--- config.mk ---
export PLATFORM = asap7
export DESIGN_NAME = mips_multicycle_ctrl_flat
export DESIGN_NICKNAME = d
export VERILOG_FILES = /design/src/rtl/mips_multicycle_ctrl_if.sv /design/src/rtl/mips_multicycle_ctrl.sv /design/src/flat_wrapper.sv
export SDC_FILE = /design/constraint.sdc
export NUM_CORES = 1
export LEC_CHECK = 0
export BUFFER_PORTS_ARGS = -buffer_cell BUFx4_ASAP7_75t_R
export CORE_AREA = 1 1 5.1 5.3
export CORNER = TC
export CTS_CLUSTER_DIAMETER = 5
export CTS_CLUSTER_SIZE = 14
export DETAILED_ROUTE_END_ITERATION = 8
export DIE_AREA = 0 0 6.1 6.3
export GPL_ROUTABILITY_DRIVEN = 0
export GPL_TIMING_DRIVEN = 1
export HOLD_SLACK_MARGIN = 10.0
export PLACE_DENSITY = 0.58
export SLEW_MARGIN = 40
export SYNTH_ARGS = -nofsm -noshare
export SYNTH_HDL_FRONTEND = slang
export SYNTH_SLANG_ARGS = --single-unit
--- constraint.sdc ---
# times in ps, capacitances in fF
create_clock -name CLK -period 247 [get_ports CLK]
set_clock_uncertainty 10 [all_clocks]
set_input_delay 12.35 -clock CLK [delete_from_list [all_inputs] [get_ports CLK]]
set_output_delay 12.35 -clock CLK [all_outputs]
set_load 0.5 [all_outputs]
--- src/rtl/mips_multicycle_ctrl_if.sv ---
// Control/datapath bundle for the multicycle MIPS sequencer: run enable, fetch
// handshake and decoded instruction fields in; write strobes and status out.
interface mips_multicycle_ctrl_if;
    logic       EN;
    logic       MemReady;
    logic [5:0] Opcode;
    logic [5:0] FuncCode;
    logic       PCWrite;
    logic       IRWrite;
    logic       ABWrite;
    logic [1:0] ALUOp;
    logic       ALUOutWrite;
    logic       RegWrite;
    logic       Busy;
    logic       Illegal;
    logic [2:0] State;

    // master: the control sequencer, which owns every datapath write enable
    modport master (
        input  EN, MemReady, Opcode, FuncCode,
        output PCWrite, IRWrite, ABWrite, ALUOp, ALUOutWrite, RegWrite,
               Busy, Illegal, State
    );

    modport slave (
        output EN, MemReady, Opcode, FuncCode,
        input  PCWrite, IRWrite, ABWrite, ALUOp, ALUOutWrite, RegWrite,
               Busy, Illegal, State
    );
endinterface

--- src/rtl/mips_multicycle_ctrl.sv ---
// Multicycle R-type MIPS control sequencer (fetch, decode, exec, write-back).
// Optional retire counter enabled by defining MIPS_CTRL_PERF_CNT_EN.
//
// state  | meaning
// IDLE   | stopped, waiting for EN
// FETCH  | waiting on MemReady; IR/PC load on the ready cycle
// DECODE | latch A/B, classify the instruction
// EXEC   | R-type ALU op, latch ALU result
// WB     | register-file write, retire
// TRAP   | illegal instruction seen; parked until reset
module mips_multicycle_ctrl #(
    parameter bit RESET_PC_HOLD = 1'b0
) (
    input  logic                  CLK,
    input  logic                  RESET,
    mips_multicycle_ctrl_if.master bus
`ifdef MIPS_CTRL_PERF_CNT_EN
    ,
    output logic [31:0]           RetireCount
`endif
);

    typedef enum logic [2:0] {
        S_IDLE   = 3'd0,
        S_FETCH  = 3'd1,
        S_DECODE = 3'd2,
        S_EXEC   = 3'd3,
        S_WB     = 3'd4,
        S_TRAP   = 3'd5
    } state_e;

    state_e     state_q, state_d;
    logic       first_fetch_q, first_fetch_d;
    logic       legal;
    logic       ir_write, pc_write, ab_write;
    logic [1:0] alu_op;
    logic       alu_out_write, reg_write, busy, illegal;

    always_comb begin
        legal = 1'b0;
        if (bus.Opcode == 6'h00) begin
            case (bus.FuncCode)
                6'd32, 6'd34, 6'd36, 6'd37, 6'd39, 6'd42: legal = 1'b1;
                default:                                   legal = 1'b0;
            endcase
        end
    end

    always_ff @(posedge CLK or negedge RESET) begin
        if (!RESET) begin
            state_q       <= S_IDLE;
            first_fetch_q <= 1'b1;
        end else begin
            state_q       <= state_d;
            first_fetch_q <= first_fetch_d;
        end
    end

    always_comb begin
        state_d       = state_q;
        first_fetch_d = first_fetch_q;
        ir_write      = 1'b0;
        pc_write      = 1'b0;
        ab_write      = 1'b0;
        alu_op        = 2'b00;
        alu_out_write = 1'b0;
        reg_write     = 1'b0;
        busy          = 1'b0;
        illegal       = 1'b0;
        case (state_q)
            S_IDLE: begin
                if (bus.EN) state_d = S_FETCH;
            end
            S_FETCH: begin
                busy = 1'b1;
                if (bus.MemReady) begin
                    ir_write      = 1'b1;
                    // optional hold makes the very first fetch re-read address 0
                    pc_write      = ~(RESET_PC_HOLD && first_fetch_q);
                    first_fetch_d = 1'b0;
                    state_d       = S_DECODE;
                end
            end
            S_DECODE: begin
                busy     = 1'b1;
                ab_write = 1'b1;
                state_d  = legal ? S_EXEC : S_TRAP;
            end
            S_EXEC: begin
                busy          = 1'b1;
                alu_op        = 2'b10;
                alu_out_write = 1'b1;
                state_d       = S_WB;
            end
            S_WB: begin
                busy      = 1'b1;
                reg_write = 1'b1;
                state_d   = bus.EN ? S_FETCH : S_IDLE;
            end
            S_TRAP: begin
                illegal = 1'b1;
            end
            default: begin
                state_d = S_IDLE;
            end
        endcase
    end

    assign bus.IRWrite     = ir_write;
    assign bus.PCWrite     = pc_write;
    assign bus.ABWrite     = ab_write;
    assign bus.ALUOp       = alu_op;
    assign bus.ALUOutWrite = alu_out_write;
    assign bus.RegWrite    = reg_write;
    assign bus.Busy        = busy;
    assign bus.Illegal     = illegal;
    assign bus.State       = state_q;

`ifdef MIPS_CTRL_PERF_CNT_EN
    logic [31:0] retire_q;

    always_ff @(posedge CLK or negedge RESET) begin
        if (!RESET) begin
            retire_q <= 32'd0;
        end else if (state_q == S_WB) begin
            retire_q <= retire_q + 32'd1;
        end
    end

    assign RetireCount = retire_q;
`endif

endmodule

--- src/flat_wrapper.sv ---
// flat-port wrapper written by rule: the top's interface ports become plain ports
module mips_multicycle_ctrl_flat 
#(
    parameter bit RESET_PC_HOLD = 1'b0
)
  (CLK, RESET, bus_EN, bus_MemReady, bus_Opcode, bus_FuncCode, bus_PCWrite, bus_IRWrite, bus_ABWrite, bus_ALUOp, bus_ALUOutWrite, bus_RegWrite, bus_Busy, bus_Illegal, bus_State);
  mips_multicycle_ctrl_if bus_i ();
  input  logic CLK;
  input  logic RESET;
  input wire logic [$bits(bus_i.EN)-1:0] bus_EN;
  input wire logic [$bits(bus_i.MemReady)-1:0] bus_MemReady;
  input wire logic [$bits(bus_i.Opcode)-1:0] bus_Opcode;
  input wire logic [$bits(bus_i.FuncCode)-1:0] bus_FuncCode;
  output wire logic [$bits(bus_i.PCWrite)-1:0] bus_PCWrite;
  output wire logic [$bits(bus_i.IRWrite)-1:0] bus_IRWrite;
  output wire logic [$bits(bus_i.ABWrite)-1:0] bus_ABWrite;
  output wire logic [$bits(bus_i.ALUOp)-1:0] bus_ALUOp;
  output wire logic [$bits(bus_i.ALUOutWrite)-1:0] bus_ALUOutWrite;
  output wire logic [$bits(bus_i.RegWrite)-1:0] bus_RegWrite;
  output wire logic [$bits(bus_i.Busy)-1:0] bus_Busy;
  output wire logic [$bits(bus_i.Illegal)-1:0] bus_Illegal;
  output wire logic [$bits(bus_i.State)-1:0] bus_State;
  assign bus_i.EN = bus_EN;
  assign bus_i.MemReady = bus_MemReady;
  assign bus_i.Opcode = bus_Opcode;
  assign bus_i.FuncCode = bus_FuncCode;
  assign bus_PCWrite = bus_i.PCWrite;
  assign bus_IRWrite = bus_i.IRWrite;
  assign bus_ABWrite = bus_i.ABWrite;
  assign bus_ALUOp = bus_i.ALUOp;
  assign bus_ALUOutWrite = bus_i.ALUOutWrite;
  assign bus_RegWrite = bus_i.RegWrite;
  assign bus_Busy = bus_i.Busy;
  assign bus_Illegal = bus_i.Illegal;
  assign bus_State = bus_i.State;
  mips_multicycle_ctrl #(.RESET_PC_HOLD(RESET_PC_HOLD)) u_core (.CLK(CLK), .RESET(RESET), .bus(bus_i));
endmodule
==> results of run 1 <==
[cell type report]
class                   instances  area, um^2  area share
multi-input cells              20        2.00       0.252
repair buffers                 31        3.05       0.384
well taps                      30       0.875       0.110
tie cells                       4       0.175      0.0221
inverters                       9       0.408      0.0515
clock buffers                   4       0.292      0.0368
flip-flops and latches          3        1.14       0.143
[where the power goes]
| group | switching, mW | leakage [nW] | internal [mW] |
|---|---|---|---|
| Combinational | 0.0322 | 6.06 | 0.0613 |
| Clock | 0.00782 | 0.273 | 0.0161 |
| Sequential | 0.00658 | 0.501 | 0.0220 |
| Total | 0.0466 | 6.83 | 0.0994 |
[placed cells by master, fill, tap and decap left out, drive strengths merged]
cell and count:
DFFASRHQN 3, OR3 2, OA211 1, OA21 1, NOR2 1, AO21 2, OAI21 1, INV 9
OA22 1, AND3 3, NAND2 2, XNOR2 1, AND2 1, OR2 1, OR4 3, TIEHI 3
BUF 35, TIELO 1
[routing by layer]
| metal | wire length (um) | vias up | global-route usage |
|---|---|---|---|
| M6 | 0 | 0 | 0 |
| M1 | - | 179 | - |
| M4 | 22 | 9 | 0.0356 |
| M7 | 0 | - | 0 |
| M3 | 45 | 37 | 0.0667 |
| M2 | 42 | 201 | 0.0812 |
| M5 | 3 | 0 | 0.0163 |
[worst register-to-register path, stage by stage (launching register included)]
cell and delay [ps]:
DFFASRHQNx1 71, INVx1 31, AND3x1 33, OA22x2 24
[cell families after synthesis]
| kind of cell | count (synthesis) | share of synthesized area |
|---|---|---|
| AOI/OAI and AO/OA | 6 | 0.167 |
| xor gates and xnor gates | 1 | 0.0409 |
| buffers and inverters | 13 | 0.178 |
| DFF | 3 | 0.290 |
| other | 2 | 0.0223 |
| and+or+nand+nor | 13 | 0.301 |
[synth_stat cells]
master	n	area, um^2
AND2x2	1	0.0875
AND3x1	3	0.262
AO21x1	2	0.175
BUFx2	4	0.292
DFFASRHQNx1	3	1.14
INVx1	8	0.350
INVx2	1	0.0583
NAND2x1	2	0.175
NOR2x1	1	0.0875
OA211x2	1	0.117
OA21x2	1	0.102
OA22x2	1	0.146
OAI21x1	1	0.117
OR2x2	1	0.0875
OR3x1	2	0.175
OR4x1	3	0.306
TIEHIx1	1	0.0437
TIELOx1	1	0.0437
XNOR2x2	1	0.160
[metrics by stage]
| stage | setup slack, ps | power, mW |
|---|---|---|
| global placement | 43.4 | 0.118 |
| global route | 3.28 | 0.152 |
| detailed placement | 43.8 | 0.117 |
| finish | 13.9 | 0.146 |
| CTS | 5.93 | 0.143 |
| floorplan | 65.8 | 0.0760 |
[worst paths after layout]
path | start | end | cells after the start
setup reg to reg | u_core.bus.State[0] | u_core.bus.State[2] | 3
setup / recovery | u_core.bus.State[1] | bus_IRWrite | 4
hold reg to reg | u_core.bus.State[0] | u_core.bus.State[1] | 2
max in group asynchronous | RESET | u_core.bus.State[2] | 4
hold / removal | RESET | u_core.bus.State[0] | 4
min in group CLK | bus_Opcode[2] | u_core.bus.State[1] | 4
[repair_timing]
item,in CTS,in global routing
setup endpoints to repair,0,2
hold buffers,3,0
hold endpoints to repair,3,0
setup buffers,0,2
==> out/metrics.csv, run 1 <==
metric,value,unit
Leak Pwr,6.83,nW
status,"finished, final reports clean",
slowest library cell on the worst path,DFFASRHQNx1,
# IOs,28,
WL per Instance,1.13,um
1st-pass router iterations,2,
starting density of the core,0.239,
Hold Path Class,input pin to asynchronous set/reset pin,
Worst Setup Start Kind,register,
max frequency,4290,MHz
CTS Root Cell,BUFx2,
"Buf+Inv Stages, Crit Path",3,
core footprint,16.4,um^2
clock-pin slew on the worst setup and hold paths,10,ps
Final HPWL DP,98.7,um
CTS tree,built,
unrepaired setup endpoints after global routing,no,
setup TNS,0,ps
num rows,15,
Layout Nets,88,
Max-cap violations,0,
Final Hold Vio Count,0,
Inst Count DP,92,
Setup crit end kind,output port,
Util after Layout,0.484,
ant diodes,0,
yosys warns,1,
post-synthesis cell area,3.92,um^2
total grt overflow,0,
Tot GR Track Use,0.0398,
Final Max Slew Viols,0,
"CP delay by family, top",flip-flops,
global-route wire length before repair,184,um
largest net degree at the start of global routing,8,
critical path arrival,211,ps
synthesized instance count,38,
clk buf depth,2,
proportion of synthesized chip area in sequential cells,0.290,
period utilization,0.944,
Worst-Skew Late Latency,35,ps
Worst-Margin Slew,52.9,ps
final WL,114,um
share of layout cells above drive strength 1,0.592,
CP Data Required Time,225,ps
FILL cells,117,
"Cell Count, Final, Fillers Out",101,
slew margin rel.,0.835,
P&R area growth vs syn,102,%
critical-path maximum fanout,6,
distinct cell type count after synthesis,19,
Setup Crit Path Kind,register to output port,
vias in the first global route,432,
Die W,6.10,um
via-per-instance ratio,4.22,
Worst VDD drop,0.00268,V
post-CTS sizing,0,
delay of the slowest critical-path stage,74,ps
TritonCTS Buffers,3,
Routed Antenna Nets,0,
DRC Markers,0,
Worst Hold Slack,10.6,ps
placed instance area,7.25,um^2
Period minus WS final,233,ps
endpoints failing setup,0,
total clock sinks,3,
r2r setup slk,60,ps
htree depth,1,
Iter 0 DRT Violations,3,
cell with the most instances on the worst path,INVx1,
syn_area_per_cell,0.103,um^2
Yosys reg bits,3,
fin area,7.93,um^2
number of port buffers,26,
Chip Height,6.30,um
Power Dens Cells,18400,mW/mm^2
via count,426,
max reg flops,3,
crit-path cells,INVx1 > OR3x1 > INVx1 > BUFx4,
Die ar.,38.4,um^2
Note: power is estimated with default switching activity, not from simulation.
==> run 2: changes to the inputs <==
==> constraint.sdc (replaced) <==
# times in ps, capacitances in fF
create_clock -name CLK -period 247 [get_ports CLK]
set_clock_uncertainty 10 [all_clocks]
set_input_delay 37.05 -clock CLK [delete_from_list [all_inputs] [get_ports CLK]]
set_output_delay 37.05 -clock CLK [all_outputs]
set_load 0.5 [all_outputs]
==> out/metrics.csv, run 2 (synthesized netlist as in run 1, its figures left out) <==
metric,value,unit
via-per-instance ratio,4.54,
Worst VDD drop,0.00316,V
critical-path maximum fanout,6,
placed instance area,7.25,um^2
critical path arrival,198,ps
Layout Nets,91,
total grt overflow,0,
Iter 0 DRT Violations,0,
pre-CTS setup slack,19.9,ps
WL per Instance,1.18,um
Worst Setup Start Kind,register,
CTS Root Cell,BUFx2,
final WL,123,um
period utilization,0.991,
P&R area growth vs syn,113,%
final worst setup slack,2.20,ps
most frequent cells in the layout,"BUFx4 (21), BUFx2 (6), BUFx3 (6), INVx1 (5)",
Inst Count DP,92,
global-route wire length before repair,190,um
Final Hold Vio Count,0,
max reg flops,3,
max frequency,4080,MHz
htree depth,1,
via count,472,
fin area,8.35,um^2
Worst-Margin Slew,58.0,ps
total clock sinks,3,
Final Max Slew Viols,0,
starting density of the core,0.239,
"commonest non-fill, non-tap cell in the layout",BUFx4,
number of port buffers,26,
Final HPWL DP,99.4,um
clock-pin slew on the worst setup and hold paths,11,ps
TritonCTS Buffers,3,
sequential cell area,1.14,um^2
Setup crit end kind,output port,
Setup Crit Path Kind,register to output port,
CTS tree,built,
largest net degree at the start of global routing,7,
Period minus WS final,245,ps
Leak Pwr,7.65,nW
Power Dens Cells,19700,mW/mm^2
FILL cells,108,
Worst Setup SP,u_core.bus.State[1],
clk buf depth,2,
Routed Antenna Nets,0,
num rows,15,
reg2reg start,u_core.bus.State[1],
CP Data Required Time,200,ps
area of the multi-input gates,2.00,um^2
Die ar.,38.4,um^2
Worst-Skew Late Latency,35,ps
Tot GR Track Use,0.0406,
Max-cap violations,0,
core footprint,16.4,um^2
Die W,6.10,um
share of layout cells above drive strength 1,0.649,
Hold Path Class,input pin to asynchronous set/reset pin,
Worst Hold Slack,19.4,ps
ant diodes,0,
vias in the first global route,452,
unrepaired setup endpoints after global routing,yes,
DRC Markers,0,
slew margin rel.,0.819,
1st-pass router iterations,1,
"Cell Count, Final, Fillers Out",104,
status,"finished, final reports clean",
# IOs,28,
endpoints failing setup,0,
Chip Height,6.30,um
==> run 2: worst paths after layout <==
path	endpoint	slack [ps]	cells after the start
hold reg to reg	u_core.bus.State[2]	90	2
min in group CLK	u_core.bus.State[1]	40	4
hold / removal	u_core.bus.State[0]	19	3
setup / recovery	bus_IRWrite	2	4
max in group asynchronous	u_core.bus.State[2]	192	3
setup reg to reg	u_core.bus.State[1]	41	5
==> run 2: layer usage <==
| metal | global-route usage | wire (um) | part of all wire | vias to the layer above |
|---|---|---|---|---|
| M1 | - | - | - | 185 |
| M2 | 0.0811 | 46 | 0.37 | 236 |
| M3 | 0.0724 | 53 | 0.43 | 41 |
| M4 | 0.0287 | 19 | 0.15 | 10 |
| M5 | 0.0196 | 5 | 0.041 | 0 |
| M6 | 0 | 0 | 0 | 0 |
| M7 | 0 | 0 | 0 | - |
==> run 2: repair_timing <==
item	in CTS	in global routing
hold buffers	2	0
setup buffers	4	2
hold endpoints to repair	3	0
pin swaps	4	4
gates resized for setup	5	4
endpoints found under the setup margin	4	5
==> run 2: area by class of cell <==
| cell class | count | area share |
|---|---|---|
| tap | 30 | 0.105 |
| tie | 4 | 0.0209 |
| timing repair buffer | 34 | 0.410 |
| inverter | 9 | 0.0541 |
| clock buffer | 4 | 0.0349 |
| sequential | 3 | 0.136 |
| multi-input combinational | 20 | 0.239 |
==> run 2: power by group <==
group / internal, mW / switching, mW
Sequential: 0.0221 / 0.0102
Combinational: 0.0732 / 0.0349
Clock: 0.0161 / 0.00806
==> run 2: worst max-delay path: stages, from the launching register on <==
cell	delay (ps)
DFFASRHQNx1	76
INVx2	18
OR3x1	37
INVx2	13
BUFx4f	17
==> run 2: per-stage QoR <==
step           setup TNS (ps)  total power, mW   util
2_1_floorplan               0           0.0760      -
3_3_place_gp                0            0.118  0.442
3_5_place_dp                0            0.117  0.442
4_1_cts                 -6.10            0.160  0.495
5_1_grt                 -9.96            0.171  0.509
6_report                    0            0.165  0.509
==> run 3: changes to the inputs <==
Settings changed: PLACE_DENSITY 0.58 to 0.64.
==> out/metrics.csv, run 3 (synthesized netlist as in run 1, its figures left out) <==
metric,value,unit
Max-cap violations,0,
reg2reg start,u_core.bus.State[0],
via count,473,
global-route wire length before repair,192,um
Leak Pwr,7.54,nW
1st-pass router iterations,1,
share of layout cells above drive strength 1,0.635,
Util after Layout,0.506,
Power Dens Cells,19600,mW/mm^2
Setup Crit Path Kind,register to output port,
"commonest non-fill, non-tap cell in the layout",BUFx4,
Final Hold Vio Count,0,
FF-to-FF End,u_core.bus.State[0],
delay of the slowest critical-path stage,74,ps
setup TNS,-4.10,ps
r2r setup slk,42,ps
Die W,6.10,um
placed instance area,7.33,um^2
starting density of the core,0.239,
# IOs,28,
period utilization,1.02,
fin area,8.30,um^2
Worst Reg2Reg Path Length in Cells,4,
Iter 0 DRT Violations,0,
via-per-instance ratio,4.55,
failing checks,negative setup slack,
Worst-Margin Slew,52.0,ps
total grt overflow,0,
Hold Path Class,input pin to asynchronous set/reset pin,
WL per Instance,1.18,um
Die ar.,38.4,um^2
Final Max Slew Viols,0,
endpoints failing setup,1,
FILL cells,100,
max frequency,3980,MHz
Setup crit end kind,output port,
crit-path cells,NAND2x1 > XNOR2x2 > BUFx6f,
Period minus WS final,251,ps
P&R area growth vs syn,112,%
vias in the first global route,455,
Layout Nets,91,
clk buf depth,2,
ant diodes,0,
htree depth,1,
Tot GR Track Use,0.0393,
slew margin rel.,0.838,
number of port buffers,26,
num rows,15,
slowest library cell on the worst path,DFFASRHQNx1,
critical-path maximum fanout,4,
DRC Markers,0,
TritonCTS Buffers,3,
clock-pin slew on the worst setup and hold paths,9,ps
Final HPWL DP,99.6,um
largest net degree at the start of global routing,6,
unrepaired setup endpoints after global routing,yes,
core footprint,16.4,um^2
Worst VDD drop,0.00285,V
final worst setup slack,-4.10,ps
critical path arrival,204,ps
CTS Root Cell,BUFx2,
max reg flops,3,
total clock sinks,3,
CTS tree,built,
Routed Antenna Nets,0,
most frequent cells in the layout,"BUFx4 (24), INVx1 (6), BUFx2 (6), BUFx3 (6)",
final WL,123,um
Worst Hold Slack,21.0,ps
CP Data Required Time,200,ps
Worst Setup Start Kind,register,
Worst-Skew Late Latency,34,ps
status,"complete, but fails checks",
Chip Height,6.30,um
==> run 3: cell types whose count changed in the layout (fill, tap and decap cells not counted) <==
cell / before / now
INVx2: 4 / 3
INVx1: 5 / 6
BUFx4f: 4 / 1
BUFx4: 21 / 24
==> run 3: layout make-up <==
class	instances	area [um^2]	share of cell area
clock buffers	4	0.292	0.0351
flip-flops and latches	3	1.14	0.137
inverters	9	0.437	0.0527
well taps	30	0.875	0.105
tie cells	4	0.175	0.0211
repair buffers	34	3.38	0.408
multi-input cells	20	2.00	0.241
==> run 3: how the worst max path moves through the flow <==
stage                              from          end  slack (ps)  cells after the start
floorplan           u_core.bus.State[1]  bus_PCWrite          41                      4
global placement    u_core.bus.State[2]  bus_IRWrite          27                      4
detailed placement  u_core.bus.State[2]  bus_PCWrite          24                      4
CTS                 u_core.bus.State[0]     bus_Busy          -3                      3
global route        u_core.bus.State[0]     bus_Busy          -8                      3
finish              u_core.bus.State[0]     bus_Busy          -4                      3
==> run 3: layer usage <==
| metal | GRT usage | vias to the layer above | wire [um] |
|---|---|---|---|
| M1 | - | 185 | - |
| M2 | 0.0802 | 239 | 46 |
| M3 | 0.0740 | 42 | 56 |
| M4 | 0.0275 | 7 | 18 |
| M5 | 0.0120 | 0 | 2 |
| M6 | 0 | 0 | 0 |
| M7 | 0 | - | 0 |
==> run 3: what timing repair did <==
action | CTS | global route
hold buffers | 2 | 0
hold endpoints to repair | 3 | 0
pin swaps | 1 | 5
endpoints found under the setup margin | 4 | 4
setup buffers | 1 | 4
gates resized for setup | 1 | 4
==> run 3: power breakdown <==
group          switching (mW)  total (mW)  internal [mW]
combinational          0.0362       0.109         0.0726
sequential            0.00867      0.0307         0.0221
clock                 0.00714      0.0232         0.0161
==> run 3: worst max-delay path, delay by kind of cell, from the launching register on <==
family / cells / cell delay (ps)
xor gates and xnor gates: 1 / 43
and+or+nand+nor: 1 / 35
buffers and inverters: 1 / 17
DFF: 1 / 74
==> run 3: through the flow <==
step           total power [mW]  setup WS (ps)  cells
6_report                  0.163          -4.10    104
3_5_place_dp              0.119           24.2     93
3_3_place_gp              0.120           27.3     93
2_1_floorplan            0.0760           41.1     40
4_1_cts                   0.147          -3.30    100
5_1_grt                   0.169          -8.13    104
